===== config.mk =====
export PLATFORM = asap7
export DESIGN_NAME = mult_operand_sequencer_flat
export DESIGN_NICKNAME = d
export VERILOG_FILES = /design/src/rtl/mult_operand_sequencer_if.sv /design/src/rtl/mult_operand_sequencer.sv /design/src/flat_wrapper.sv
export SDC_FILE = /design/constraint.sdc
export NUM_CORES = 1
export LEC_CHECK = 0
export ABC_CLOCK_PERIOD_IN_PS = 406
export BUFFER_PORTS_ARGS = -buffer_cell BUFx2_ASAP7_75t_R
export CORE_MARGIN = 1
export CORE_UTILIZATION = 45
export CORNER = TC
export CTS_CLUSTER_DIAMETER = 15
export DETAILED_ROUTE_END_ITERATION = 8
export PLACE_DENSITY_LB_ADDON = 0.2
export SLEW_MARGIN = 5
export SYNTH_ARGS = -nofsm -noshare
export SYNTH_HDL_FRONTEND = slang
export SYNTH_SLANG_ARGS = --single-unit

===== constraint.sdc =====
# times in ps, capacitances in fF
create_clock -name clk -period 406 [get_ports clk]
set_input_delay 0 -clock clk [delete_from_list [all_inputs] [get_ports clk]]
set_output_delay 0 -clock clk [all_outputs]
set_load 2 [all_outputs]

===== src/rtl/mult_operand_sequencer_if.sv =====
// ---------------------------------------------------------------------------
// mult_operand_sequencer_if
// Bundles the signals around the operand sequencer: the operand-pair
// handshake, the operand bus and strobes to the repeated-addition
// datapath, the datapath feedback, and the result handshake.
//   slave  : sequencer view (drives op_ready, bus/strobes, res_*, busy)
//   master : environment view (drives operands, eqz, product_in, res_ready)
// ---------------------------------------------------------------------------
interface mult_operand_sequencer_if #(
  parameter int W = 15
);
  logic [W-1:0] op_a;
  logic [W-1:0] op_b;
  logic         op_valid;
  logic         op_ready;
  logic [W-1:0] bus_out;
  logic         ld_a;
  logic         ld_b;
  logic         clr_p;
  logic         eqz;
  logic [W-1:0] product_in;
  logic [W-1:0] res_data;
  logic         res_err;
  logic         res_valid;
  logic         res_ready;
  logic         busy;

  modport slave (
    input  op_a, op_b, op_valid, eqz, product_in, res_ready,
    output op_ready, bus_out, ld_a, ld_b, clr_p, res_data, res_err, res_valid, busy
  );

  modport master (
    output op_a, op_b, op_valid, eqz, product_in, res_ready,
    input  op_ready, bus_out, ld_a, ld_b, clr_p, res_data, res_err, res_valid, busy
  );
endinterface


===== src/rtl/mult_operand_sequencer.sv =====
// ---------------------------------------------------------------------------
// mult_operand_sequencer
// Feeds operand pairs to a repeated-addition multiplier datapath
// (regA/regB/regP + adder) over one shared operand bus: A is loaded first,
// then B together with a clear of P. The sequencer then waits for the
// datapath's eqz flag (regB reached zero) and captures P as the product,
// or flags a timeout if eqz never arrives within MAX_CYCLES RUN cycles.
//
// Ports
//   clk, rst : clock (rising edge) and synchronous active-high reset
//   sif      : slave view of mult_operand_sequencer_if
//              op_a/op_b/op_valid/op_ready  operand-pair handshake
//              bus_out/ld_a/ld_b/clr_p      operand bus and strobes
//              eqz/product_in               datapath feedback
//              res_data/res_err/res_valid/res_ready  result handshake
//              busy                         high outside IDLE
//
// Every output is a flop loaded from the next-state decode, so no input
// reaches an output combinationally.
// ---------------------------------------------------------------------------
module mult_operand_sequencer #(
  parameter int W          = 15,
  parameter int MAX_CYCLES = 40000,
  parameter int CNT_W      = 16
) (
  input logic                    clk,
  input logic                    rst,
  mult_operand_sequencer_if.slave sif
);

  localparam logic [2:0] IDLE   = 3'd0;
  localparam logic [2:0] LOAD_A = 3'd1;
  localparam logic [2:0] LOAD_B = 3'd2;
  localparam logic [2:0] RUN    = 3'd3;
  localparam logic [2:0] RESULT = 3'd4;

  localparam logic [CNT_W-1:0] CNT_LAST = CNT_W'(MAX_CYCLES - 1);

  logic [2:0]       state_reg,    state_next;
  logic [W-1:0]     a_reg,        a_next;
  logic [W-1:0]     b_reg,        b_next;
  logic [CNT_W-1:0] cnt_reg,      cnt_next;
  logic [W-1:0]     res_data_reg, res_data_next;
  logic             res_err_reg,  res_err_next;

  // Registered outputs, decoded from the state being entered
  logic [W-1:0]     bus_out_reg,  bus_out_next;
  logic             ld_a_reg;
  logic             ld_b_reg;
  logic             clr_p_reg;
  logic             res_valid_reg;
  logic             op_ready_reg;
  logic             busy_reg;

  always_comb begin
    state_next    = state_reg;
    a_next        = a_reg;
    b_next        = b_reg;
    cnt_next      = cnt_reg;
    res_data_next = res_data_reg;
    res_err_next  = res_err_reg;

    case (state_reg)
      IDLE: begin
        // op_ready_reg rather than the state alone, so that the cycle right
        // after reset (op_ready still 0) cannot accept a pair.
        if (sif.op_valid && op_ready_reg) begin
          a_next     = sif.op_a;
          b_next     = sif.op_b;
          state_next = LOAD_A;
        end
      end
      LOAD_A: begin
        state_next = LOAD_B;
      end
      LOAD_B: begin
        if (b_reg == '0) begin
          // Zero multiplier: product is 0 without running the datapath.
          res_data_next = '0;
          res_err_next  = 1'b0;
          state_next    = RESULT;
        end else begin
          cnt_next   = '0;
          state_next = RUN;
        end
      end
      RUN: begin
        cnt_next = cnt_reg + 1'b1;
        // cnt_reg == 0 marks the first RUN cycle, where eqz still reflects
        // regB from before the load settled and must be ignored.
        if (sif.eqz && (cnt_reg != '0)) begin
          res_data_next = sif.product_in;
          res_err_next  = 1'b0;
          state_next    = RESULT;
        end else if (cnt_reg == CNT_LAST) begin
          res_data_next = sif.product_in;
          res_err_next  = 1'b1;
          state_next    = RESULT;
        end
      end
      RESULT: begin
        if (res_valid_reg && sif.res_ready) begin
          state_next = IDLE;
        end
      end
      default: begin
        state_next = IDLE;
      end
    endcase
  end

  always_comb begin
    bus_out_next = '0;
    if (state_next == LOAD_A) begin
      bus_out_next = a_next;
    end else if (state_next == LOAD_B) begin
      bus_out_next = b_next;
    end
  end

  always_ff @(posedge clk) begin
    if (rst) begin
      state_reg     <= IDLE;
      a_reg         <= '0;
      b_reg         <= '0;
      cnt_reg       <= '0;
      res_data_reg  <= '0;
      res_err_reg   <= 1'b0;
      bus_out_reg   <= '0;
      ld_a_reg      <= 1'b0;
      ld_b_reg      <= 1'b0;
      clr_p_reg     <= 1'b0;
      res_valid_reg <= 1'b0;
      op_ready_reg  <= 1'b0;
      busy_reg      <= 1'b0;
    end else begin
      state_reg     <= state_next;
      a_reg         <= a_next;
      b_reg         <= b_next;
      cnt_reg       <= cnt_next;
      res_data_reg  <= res_data_next;
      res_err_reg   <= res_err_next;
      bus_out_reg   <= bus_out_next;
      ld_a_reg      <= (state_next == LOAD_A);
      ld_b_reg      <= (state_next == LOAD_B);
      clr_p_reg     <= (state_next == LOAD_B);
      res_valid_reg <= (state_next == RESULT);
      op_ready_reg  <= (state_next == IDLE);
      busy_reg      <= (state_next != IDLE);
    end
  end

  assign sif.op_ready  = op_ready_reg;
  assign sif.bus_out   = bus_out_reg;
  assign sif.ld_a      = ld_a_reg;
  assign sif.ld_b      = ld_b_reg;
  assign sif.clr_p     = clr_p_reg;
  assign sif.res_data  = res_data_reg;
  assign sif.res_err   = res_err_reg;
  assign sif.res_valid = res_valid_reg;
  assign sif.busy      = busy_reg;

endmodule


===== src/flat_wrapper.sv =====
// flat-port wrapper written by rule: the top's interface ports become plain ports
module mult_operand_sequencer_flat 
#(
  parameter int W          = 15,
  parameter int MAX_CYCLES = 40000,
  parameter int CNT_W      = 16
)
  (clk, rst, sif_op_a, sif_op_b, sif_op_valid, sif_eqz, sif_product_in, sif_res_ready, sif_op_ready, sif_bus_out, sif_ld_a, sif_ld_b, sif_clr_p, sif_res_data, sif_res_err, sif_res_valid, sif_busy);
  mult_operand_sequencer_if #(.W(W)) sif_i ();
  input logic clk;
  input logic rst;
  input wire logic [$bits(sif_i.op_a)-1:0] sif_op_a;
  input wire logic [$bits(sif_i.op_b)-1:0] sif_op_b;
  input wire logic [$bits(sif_i.op_valid)-1:0] sif_op_valid;
  input wire logic [$bits(sif_i.eqz)-1:0] sif_eqz;
  input wire logic [$bits(sif_i.product_in)-1:0] sif_product_in;
  input wire logic [$bits(sif_i.res_ready)-1:0] sif_res_ready;
  output wire logic [$bits(sif_i.op_ready)-1:0] sif_op_ready;
  output wire logic [$bits(sif_i.bus_out)-1:0] sif_bus_out;
  output wire logic [$bits(sif_i.ld_a)-1:0] sif_ld_a;
  output wire logic [$bits(sif_i.ld_b)-1:0] sif_ld_b;
  output wire logic [$bits(sif_i.clr_p)-1:0] sif_clr_p;
  output wire logic [$bits(sif_i.res_data)-1:0] sif_res_data;
  output wire logic [$bits(sif_i.res_err)-1:0] sif_res_err;
  output wire logic [$bits(sif_i.res_valid)-1:0] sif_res_valid;
  output wire logic [$bits(sif_i.busy)-1:0] sif_busy;
  assign sif_i.op_a = sif_op_a;
  assign sif_i.op_b = sif_op_b;
  assign sif_i.op_valid = sif_op_valid;
  assign sif_i.eqz = sif_eqz;
  assign sif_i.product_in = sif_product_in;
  assign sif_i.res_ready = sif_res_ready;
  assign sif_op_ready = sif_i.op_ready;
  assign sif_bus_out = sif_i.bus_out;
  assign sif_ld_a = sif_i.ld_a;
  assign sif_ld_b = sif_i.ld_b;
  assign sif_clr_p = sif_i.clr_p;
  assign sif_res_data = sif_i.res_data;
  assign sif_res_err = sif_i.res_err;
  assign sif_res_valid = sif_i.res_valid;
  assign sif_busy = sif_i.busy;
  mult_operand_sequencer #(.W(W), .MAX_CYCLES(MAX_CYCLES), .CNT_W(CNT_W)) u_core (.clk(clk), .rst(rst), .sif(sif_i));
endmodule

==> metrics.md, run 1 <==
| Metric | Value |
|---|---|
| Die width | 12.2 um |
| M3 wire length | 527 um |
| Cell Area, Synth | 47.3 um2 |
| Area occupied by multi-input gates | 22.6 um2 |
| Final Cycle Share | 94.2% |
| Share of cells above drive strength 1 | 53.3% |
| GRT overflow | 0 |
| Reg2reg end | u_core.sif.res_data[8] |
| Maximum vdd drop | 3.01 mV |
| Hold Crit Start | rst |
| Min Tclk post-route | 383 ps |
| Slowest-stage cell, CP | OA221x2 |
| Longest Clk Path Bufs | 2 |
| Max cap viols | 0 |
| Syn_nets | 421 |
| DIE AREA | 150 um2 |
| Hold path cells | 3 |
| Critical Path, Cell by Cell | OR4x1 > OR5x1 > OA221x2 > OR4x1 > AOI21x1 > BUFx2 |
| Largest register FFs | 16 |
| Setup-failing EPs final | 0 |
| #FFs+latches synth | 69 |
| M4 WL | 91 um |
| Crit Path Class | flop to flop |
| CTS buffer count | 9 |
| Drt pass-1 iters | 4 |
| M2 Routed Length | 407 um |
| Worst-path clk slew | 36 ps |
| Drt initial violations | 97 |
| RSZ-0062 raised after global routing | no |
| Rel. slew slack | 45.7% |
| Worst path most repeated cell | OR4x1 |
| Root Buffer | BUFx2 |
| Crit path DAT | 435 ps |
| Cell family with most CP delay | simple AND/OR/NAND/NOR gates |
| Post-synthesis compound-gate area fraction | 21.0% |
| Final #Nets | 651 |
| Run status | finished clean |
| Vias in the first global route | 3805 |
| Chip height | 12.2 um |
| FF/Latch Area | 20.1 um2 |
| GP Congestion | 0.566 |
| Final Slew Violations | 0 |
| Antenna viol nets, final | 0 |
| FF-to-FF setup slack | 23 ps |
| Vias per inst | 6.19 |
| Post-synthesis sequential area ratio | 42.6% |
| Worst Setup End Kind | flop |
| Vias | 4206 |
| Starting density of the core | 46.4% |
| Netlist cell types | 25 |
| CP Data Required Time | 459 ps |
| Fin worst setup slack | 23.5 ps |
| Hold Vio Cnt, Final | 0 |
| Worst skew pair latency | 64 ps |
| First-pass GRT wire length | 1680 um |
| # DRC | 0 |
| FF-to-FF path depth | 6 |
| Sum of negative setup slack | 0 ps |
| CTS tree | done |
| P_leak | 0.0634 uW |
| Post-synthesis simple-gate area fraction | 25.1% |
| Design Power | 502 uW |
| Max stage delay on crit path | 84 ps |
| Place WS | 57.9 ps |
| XOR/XNOR Fraction of Synth Area | 1.70% |
| Adder-cell share of the synthesized area | 0% |
| Final WL | 1080 um |
| # H-tree levels | 3 |
| Ys Warns | 1 |
| Crit-path max FO | 32 |
| Hold EP | u_core.sif.busy |
| Worst setup SP type | flop |
| Core area | 102 um2 |
| Sink Count | 69 |
| Largest family of logic cells by synthesized area | simple AND/OR/NAND/NOR gates |
| Core Rows | 37 |
| Fmax | 2610 MHz |
| Ports | 87 |
| GRT Util Overall | 8.54% |
| ANT cells | 0 |
| Hold Crit Class | primary input to flop |
| Worst flop-to-flop path startpoint | u_core.cnt_reg[1] |
| Power Density | 7490 nW/um2 |
| IO buf count | 86 |
| Final HPWL DP | 660 um |
| Routed len/inst | 1.59 um |
| Post-Syn Area per Cell | 0.127 um2 |
| FILL cells | 529 |
| Pin count of the biggest net entering global routing | 36 |
| Setup Skew | 6.50 ps |
| Worst Tran Pin Value | 174 ps |
| Mapped Cells | 371 |
| Area delta synth->final | 41.6% |
| Worst Path Buf+Inv | 1 |
[worst max-delay path by stage]
stage                            startpoint                      end  cells after the start
final                     u_core.cnt_reg[1]   u_core.sif.res_data[8]                      6
after CTS                 u_core.cnt_reg[1]   u_core.sif.res_data[8]                      6
after detailed placement  u_core.cnt_reg[1]   u_core.sif.res_data[8]                      5
after global routing      u_core.cnt_reg[1]  u_core.sif.res_data[11]                      6
after floorplan           u_core.cnt_reg[1]  u_core.sif.res_data[11]                      6
after global placement    u_core.cnt_reg[1]  u_core.sif.res_data[13]                      5
[kinds of logic (layout without fill, tap and decap cells)]
family,after synthesis,in the layout
simple gates,128,128
buf+inv,85,320
compound gates,84,84
flops,69,69
xor+xnor,5,5
[routing by layer]
metal	part of all wire [%]	global-route usage, %	vias to the layer above
M1	-	-	1729
M2	38	18.3	2179
M3	49	16.7	232
M4	8.4	2.89	66
M5	4.9	3.98	0
M6	0	0	0
M7	0	0	-
[power breakdown]
part / switching, uW / internal (uW)
Combinational: 71.4 / 67.5
Sequential: 12.2 / 223
Clock: 71.4 / 55.9
[area by class of cell]
class / instances / area share (%)
clock buffers: 14 / 2.05
clock inverters: 2 / 0.218
inverters: 58 / 3.79
multi-input cells: 217 / 33.7
flip-flops and latches: 69 / 30.1
well taps: 74 / 3.22
repair buffers: 246 / 26.9
[placed cells by master (no fill, tap or decap), drive strengths merged, types with 9 or more instances in the layout]
cell / netlist / layout
AND2: 24 / 24
AND3: 9 / 9
AO32: 15 / 15
AOI21: 20 / 20
BUF: 27 / 260
DFFHQN: 69 / 69
INV: 58 / 60
NAND2: 21 / 21
NOR2: 20 / 20
OA211: 19 / 19
OAI21: 22 / 22
OR4: 23 / 23
[worst min-delay path, delay by kind of cell]
kind                   cells  cell delay, ps
AO/OA/AOI/OAI              1              18
buffers and inverters      2              63
[per-stage QoR]
step                util, %  cell area (um2)  cells  hold WS [ps]
finish                 65.7             67.0    680          2.61
global route           65.7             67.0    680         0.888
CTS                    62.4             63.6    634         -33.1
detailed placement     53.2             54.3    511          35.8
global placement       53.2             54.3    511          35.8
floorplan                 -             47.3    371          17.8
[cell usage after synthesis]
cell type  number  share of area, %
OR3x1           8               1.5
OA211x2        19               4.7
OA22x2          1              0.31
INVx1          58               5.4
AND5x1          3              0.74
OR2x2           8               1.5
AO21x1          2              0.37
AO32x1         15               3.7
OR5x1           4              0.99
AND2x2         24               4.4
NOR2x1         20               3.7
XOR2x2          5               1.7
OA221x2         1              0.49
AOI21x1        20               4.9
AND3x1          9               1.7
OAI21x1        22               5.4
BUFx3           1              0.19
NAND2x1        21               3.9
OR4x1          23               5.0
OA21x2          3              0.65
AOI221x1        1              0.43
BUFx4f          1              0.25
DFFHQNx1       69                43
BUFx2          25               3.9
AND4x1          8               1.7
[timing repair]
| action | 4_1_cts | 5_1_grt |
|---|---|---|
| resized for setup | 0 | 0 |
| endpoints found under the hold margin | 51 | 23 |
| setup buffers | 0 | 0 |
| hold buffers | 107 | 46 |
Note: power is estimated with default switching activity, not from simulation.
==> run 2, diff against run 1 <==
--- a/config.mk
+++ b/config.mk
@@ -13,6 +13,7 @@
 export CTS_CLUSTER_DIAMETER = 15
 export DETAILED_ROUTE_END_ITERATION = 8
 export PLACE_DENSITY_LB_ADDON = 0.2
+export REMOVE_ABC_BUFFERS = 1
 export SLEW_MARGIN = 5
 export SYNTH_ARGS = -nofsm -noshare
 export SYNTH_HDL_FRONTEND = slang
==> run 2 against run 1 <==
Against the previous run: cell count increased by 0.44%; combinational power about the same; via count decreased by 1.3%; critical path depth unchanged; count of clock-buffer cells in the layout unchanged; die area unchanged; routed wire length decreased by 5.7%; clock skew increased by 0.57 ps; critical endpoint is now u_core.sif.res_data[10]; largest cell class unchanged; highest routed layer unchanged.
==> metrics.md, run 2 (same netlist as run 1, synthesis figures left out) <==
| Metric | Value |
|---|---|
| Hold path cells | 5 (was 3) |
| M4 WL | 94 um (was 91 um) |
| Combinational share of power | 28.2% (was 27.7%) |
| Critical Path, Cell by Cell | OR4x1 > OR5x1 > OA221x2 > OR4x1 > AOI21x1 > BUFx2 (unchanged) |
| Worst path most repeated cell | OR4x1 (unchanged) |
| Hold Crit Class | primary input to flop (unchanged) |
| Run status | finished clean (unchanged) |
| CTS resizes | 0 (unchanged) |
| Worst Path Buf+Inv | 1 (unchanged) |
| Placed cells | 512 (was 511) |
| CTS buffer count | 9 (unchanged) |
| # H-tree levels | 3 (unchanged) |
| Setup-failing EPs final | 0 (unchanged) |
| Starting density of the core | 46.4% (unchanged) |
| Hold Vio Cnt, Final | 0 (unchanged) |
| GRT Util Overall | 8.27% (was 8.54%) |
| Area occupied by multi-input gates | 22.6 um2 (unchanged) |
| M2 Routed Length | 357 um (was 407 um) |
| Min Tclk post-route | 384 ps (was 383 ps) |
| GP Congestion | 0.545 (was 0.566) |
| Ports | 87 (unchanged) |
| Fmax | 2600 MHz (was 2610 MHz) |
| Antenna viol nets, final | 0 (unchanged) |
| Worst Tran Pin Value | 172 ps (was 174 ps) |
| # DRC | 0 (unchanged) |
| Sum of negative setup slack | 0 ps (unchanged) |
| Root Buffer | BUFx2 (unchanged) |
| FF-to-FF path depth | 6 (unchanged) |
| DIE AREA | 150 um2 (unchanged) |
| Final WL | 1020 um (was 1080 um) |
| Sequential share of power | 46.5% (was 46.9%) |
| Final Slew Violations | 0 (unchanged) |
| Clock power frac | 25.3% (was 25.4%) |
| Longest Clk Path Bufs | 2 (unchanged) |
| Worst Setup End Kind | flop (unchanged) |
| Power Density | 7470 nW/um2 (was 7490 nW/um2) |
| Die width | 12.2 um (unchanged) |
| Hold-fix buffers at CTS | 108 (was 107) |
| P_sw | 154 uW (was 155 uW) |
| Share of cells above drive strength 1 | 53.5% (was 53.3%) |
| Fin worst setup slack | 21.6 ps (was 23.5 ps) |
| First-pass GRT wire length | 1620 um (was 1680 um) |
| Crit Path Class | flop to flop (unchanged) |
| Final HPWL DP | 653 um (was 660 um) |
| Hold Crit Start | sif_op_valid (was rst) |
| Post-CTS Setup Bufs | 0 (unchanged) |
| Crit-path max FO | 32 (unchanged) |
| Area delta synth->final | 42.1% (was 41.6%) |
| Post-Layout Cell Count | 683 (was 680) |
| Switching share of total power | 30.7% (was 30.9%) |
| Maximum vdd drop | 2.78 mV (was 3.01 mV) |
| Drt pass-1 iters | 4 (unchanged) |
| FF-to-FF setup slack | 22 ps (was 23 ps) |
| Hold EP | u_core.state_reg[0] (was u_core.sif.busy) |
| CP Data Required Time | 458 ps (was 459 ps) |
| Chip height | 12.2 um (unchanged) |
| Setup Skew | 7.07 ps (was 6.50 ps) |
| Most frequent cells in the layout | BUFx2 (251), DFFHQNx1 (69), INVx1 (58) (was BUFx2 (249), DFFHQNx1 (69), INVx1 (58)) |
| Place WS | 57.6 ps (was 57.9 ps) |
| P_leak | 0.0639 uW (was 0.0634 uW) |
| Sink Count | 69 (unchanged) |
| M3 wire length | 500 um (was 527 um) |
| Vias in the first global route | 3936 (was 3805) |
| RSZ-0062 raised after global routing | no (unchanged) |
| Drt initial violations | 63 (was 97) |
| Cell family with most CP delay | simple AND/OR/NAND/NOR gates (unchanged) |
| Max cap viols | 0 (unchanged) |
| Internal power | 347 uW (was 346 uW) |
| Crit path DAT | 436 ps (was 435 ps) |
| Slowest-stage cell, CP | OA221x2 (unchanged) |
| Routed len/inst | 1.49 um (was 1.59 um) |
| Core area | 102 um2 (unchanged) |
| FILL cells | 512 (was 529) |
| ANT cells | 0 (unchanged) |
| Final Cycle Share | 94.7% (was 94.2%) |
| Final #Nets | 654 (was 651) |
| Worst flop-to-flop path startpoint | u_core.cnt_reg[1] (unchanged) |
| Rel. slew slack | 46.3% (was 45.7%) |
| Vias | 4152 (was 4206) |
| Core Rows | 37 (unchanged) |
| Pin count of the biggest net entering global routing | 36 (unchanged) |
| Worst setup SP type | flop (unchanged) |
| Largest register FFs | 16 (unchanged) |
| Vias per inst | 6.08 (was 6.19) |
| Max stage delay on crit path | 82 ps (was 84 ps) |
| FF/Latch Area | 20.1 um2 (unchanged) |
| GRT overflow | 0 (unchanged) |
| Leading cell type in the layout, fill and taps excluded | BUFx2 (unchanged) |
| Reg2reg end | u_core.sif.res_data[10] (was u_core.sif.res_data[8]) |
| Worst skew pair latency | 64 ps (about the same) |
| Worst-path clk slew | 35 ps (was 36 ps) |
| CTS tree | done (unchanged) |
| IO buf count | 86 (unchanged) |
==> run 2: cell types whose count changed in the layout (fill, tap and decap cells not counted) <==
cell | before | now
BUFx2 | 249 | 251
BUFx3 | 7 | 8
==> run 2: metrics by stage <==
step	instance area, um2	hold slack (ps)	total power, uW	util, %
4_1_cts	63.8	-35.2	493	62.5
5_1_grt	67.2	1.65	516	65.9
3_5_place_dp	54.4	35.9	353	53.3
3_3_place_gp	54.4	35.7	352	53.3
6_report	67.2	2.17	502	65.9
2_1_floorplan	45.2	-5.29	322	-
==> run 2: final cells by class <==
class	instances	area share, %
Multi-Input combinational cell	217	33.6
Clock inverter	2	0.217
Clock buffer	14	2.04
Inverter	58	3.78
Timing Repair Buffer	249	27.2
Sequential cell	69	29.9
Tap cell	74	3.21
==> run 2: tightest hold or removal path: cells and delay by family <==
family / cells / cell delay, ps
AND/OR/NAND/NOR: 1 / 17
AO/OA/AOI/OAI: 1 / 14
buffers and inverters: 3 / 53
==> run 2: worst max-delay path by stage <==
stage	startpoint	to	slack [ps]	cells past startpoint
floorplan	u_core.state_reg[0]	u_core.sif.op_ready	-45	4
global placement	u_core.cnt_reg[1]	u_core.sif.res_data[2]	64	5
detailed placement	u_core.cnt_reg[1]	u_core.sif.res_data[8]	58	5
CTS	u_core.cnt_reg[1]	u_core.sif.res_data[8]	29	6
global route	u_core.cnt_reg[1]	u_core.sif.res_data[8]	15	6
finish	u_core.cnt_reg[1]	u_core.sif.res_data[10]	22	6
==> run 2: per-layer routing <==
metal / vias to the layer above / share of wire [%] / GRT usage, %
M5: 0 / 6.5 / 4.28
M3: 239 / 49 / 16.4
M6: 0 / 0 / 0
M7: - / 0 / 0
M1: 1735 / - / -
M2: 2107 / 35 / 16.9
M4: 71 / 9.2 / 2.99
==> run 2: power by group through the flow <==
stage	registers [uW]	clock network, uW	logic (uW)
after floorplan	248	0	74.3
after global placement	242	0	110
after detailed placement	242	0	110
after CTS	233	128	132
after global routing	234	134	148
final	233	127	141
==> run 3, diff against run 2 <==
--- a/config.mk
+++ b/config.mk
@@ -5,7 +5,7 @@
 export SDC_FILE = /design/constraint.sdc
 export NUM_CORES = 1
 export LEC_CHECK = 0
-export ABC_CLOCK_PERIOD_IN_PS = 406
+export ABC_CLOCK_PERIOD_IN_PS = 417
 export BUFFER_PORTS_ARGS = -buffer_cell BUFx2_ASAP7_75t_R
 export CORE_MARGIN = 1
 export CORE_UTILIZATION = 45
==> constraint.sdc (replaced) <==
# times in ps, capacitances in fF
create_clock -name clk -period 417 [get_ports clk]
set_input_delay 0 -clock clk [delete_from_list [all_inputs] [get_ports clk]]
set_output_delay 0 -clock clk [all_outputs]
set_load 2 [all_outputs]
==> run 3 against run 2 <==
Against the previous run: global-route usage is 0.24 points higher; final area up 0.43%; hold slack better by 4.1 ps; non-clock buffer count fell by 1; count of clock-buffer cells in the layout grew 1; register-to-register slack gained 13 ps; combinational power about the same; largest cell class unchanged; utilization increased by 0.29 points; routed wire length grew 2.3%; sequential power decreased by 3%.
==> metrics.md, run 3 (same netlist as run 1, synthesis figures left out) <==
| Metric | Value |
|---|---|
| Run status | finished clean (unchanged) |
| IO buf count | 86 (unchanged) |
| Routed len/inst | 1.53 um (was 1.49 um) |
| Longest Clk Path Bufs | 2 (unchanged) |
| FILL cells | 514 (was 512) |
| Worst skew pair latency | 64 ps (about the same) |
| Worst setup SP type | flop (unchanged) |
| # H-tree levels | 3 (unchanged) |
| Hold Crit Class | primary input to flop (unchanged) |
| P_leak | 0.0644 uW (was 0.0639 uW) |
| Design Power | 510 uW (was 502 uW) |
| Vias | 4146 (was 4152) |
| Final #Nets | 653 (was 654) |
| ANT cells | 0 (unchanged) |
| Crit-path max FO | 32 (unchanged) |
| Hold path cells | 3 (was 5) |
| Root Buffer | BUFx2 (unchanged) |
| # DRC | 0 (unchanged) |
| Share of cells above drive strength 1 | 53.5% (about the same) |
| Crit path DAT | 435 ps (was 436 ps) |
| Vias in the first global route | 4047 (was 3936) |
| Min Hold Slack | 6.31 ps (was 2.17 ps) |
| First-pass GRT wire length | 1680 um (was 1620 um) |
| CTS tree | done (unchanged) |
| CP Data Required Time | 470 ps (was 458 ps) |
| Hold Vio Cnt, Final | 0 (unchanged) |
| Hold EP | u_core.state_reg[1] (was u_core.state_reg[0]) |
| Antenna viol nets, final | 0 (unchanged) |
| Worst-path clk slew | 35 ps (about the same) |
| Final Slew Violations | 0 (unchanged) |
| FF/Latch Area | 20.1 um2 (unchanged) |
| Drt initial violations | 79 (was 63) |
| Most frequent cells in the layout | BUFx2 (252), DFFHQNx1 (69), INVx1 (58) (was BUFx2 (251), DFFHQNx1 (69), INVx1 (58)) |
| DIE AREA | 150 um2 (unchanged) |
| Hold Crit Start | rst (was sif_op_valid) |
| Reg2reg end | u_core.sif.res_data[5] (was u_core.sif.res_data[10]) |
| Setup-failing EPs final | 0 (unchanged) |
| Power Density | 7550 nW/um2 (was 7470 nW/um2) |
| Maximum vdd drop | 3.06 mV (was 2.78 mV) |
| Leading cell type in the layout, fill and taps excluded | BUFx2 (unchanged) |
| GRT overflow | 0 (unchanged) |
| Area delta synth->final | 42.8% (was 42.1%) |
| Area occupied by multi-input gates | 22.6 um2 (unchanged) |
| Place WS | 69.4 ps (was 57.6 ps) |
| Post-CTS Setup Bufs | 0 (unchanged) |
| Core area | 102 um2 (unchanged) |
| Pin count of the biggest net entering global routing | 35 (was 36) |
| Drt pass-1 iters | 4 (unchanged) |
| Final WL | 1040 um (was 1020 um) |
| Sink Count | 69 (unchanged) |
| GP Congestion | 0.522 (was 0.545) |
| Vias per inst | 6.08 (about the same) |
| CTS buffer count | 9 (unchanged) |
| Fmax | 2620 MHz (was 2600 MHz) |
| Max cap viols | 0 (unchanged) |
| Core Rows | 37 (unchanged) |
| Worst Setup End Kind | flop (unchanged) |
| Setup Skew | 6.06 ps (was 7.07 ps) |
| FF-to-FF path depth | 6 (unchanged) |
| Worst flop-to-flop path startpoint | u_core.cnt_reg[1] (unchanged) |
| Final Cycle Share | 91.6% (was 94.7%) |
| FF-to-FF setup slack | 35 ps (was 22 ps) |
| Ports | 87 (unchanged) |
| Fin worst setup slack | 35.1 ps (was 21.6 ps) |
| Final HPWL DP | 642 um (was 653 um) |
| Crit Path Class | flop to flop (unchanged) |
| Worst Setup SP | u_core.cnt_reg[1] (unchanged) |
| Chip height | 12.2 um (unchanged) |
| Worst Tran Pin Value | 174 ps (was 172 ps) |
| CTS resizes | 0 (unchanged) |
| RSZ-0062 raised after global routing | no (unchanged) |
| GRT Util Overall | 8.51% (was 8.27%) |
| Rel. slew slack | 45.5% (was 46.3%) |
| Die width | 12.2 um (unchanged) |
| Min Tclk post-route | 382 ps (was 384 ps) |
| Largest register FFs | 16 (unchanged) |
| Starting density of the core | 46.4% (unchanged) |
run 3: cell types whose count changed in the layout (fill, tap and decap cells not counted), sizes merged:
cell and delta:
INV -1
run 3: worst max-delay path, stage by stage, from the launching register on:
cell	delay [ps]
DFFHQNx1	75
OR4x1	53
OR5x1	55
OA221x2	83
OR4x1	56
AOI21x1	14
BUFx2	24
run 3: worst max-delay path by stage:
stage	slack (ps)	endpoint	depth (start not counted)
3_5_place_dp	69	u_core.sif.res_data[1]	5
5_1_grt	24	u_core.sif.res_data[13]	6
6_report	35	u_core.sif.res_data[5]	6
2_1_floorplan	-34	u_core.sif.op_ready	4
4_1_cts	42	u_core.sif.res_data[14]	6
3_3_place_gp	74	u_core.sif.res_data[4]	5
run 3: timing repair:
item / 4_1_cts / 5_1_grt
hold endpoints to repair: 51 / 25
setup endpoints to repair: 0 / 0
hold buffers: 108 / 47
run 3: area by class of cell:
cell class	count	area share [%]
Multi-Input combinational cell	217	33.5
Tap cell	74	3.20
Sequential cell	69	29.8
Inverter	58	3.76
Clock buffer	15	2.61
Timing Repair Buffer	248	27.0
Clock inverter	1	0.108
run 3: per-stage QoR:
stage	instance area [um2]	std cells	setup TNS (ps)	util, %
after global placement	54.3	511	0	53.3
after global routing	67.5	682	0	66.2
after CTS	64.0	635	0	62.8
after floorplan	45.2	344	-559	-
final	67.5	682	0	66.2
after detailed placement	54.3	511	0	53.3
run 3: metal layers:
layer	up-vias	track usage, %	wire, um
M5	0	3.37	50
M2	2137	17.3	381
M3	209	17.1	519
M4	67	3.85	90
M6	0	0	0
M1	1733	-	-
M7	-	0	0
run 3: report_power, final:
group | switching (uW) | leakage, uW | total, uW | internal, uW
clock network | 69.0 | 0.00229 | 144 | 75.2
logic | 71.5 | 0.0469 | 138 | 66.9
registers | 10.0 | 0.0152 | 227 | 217
total | 150 | 0.0644 | 510 | 359
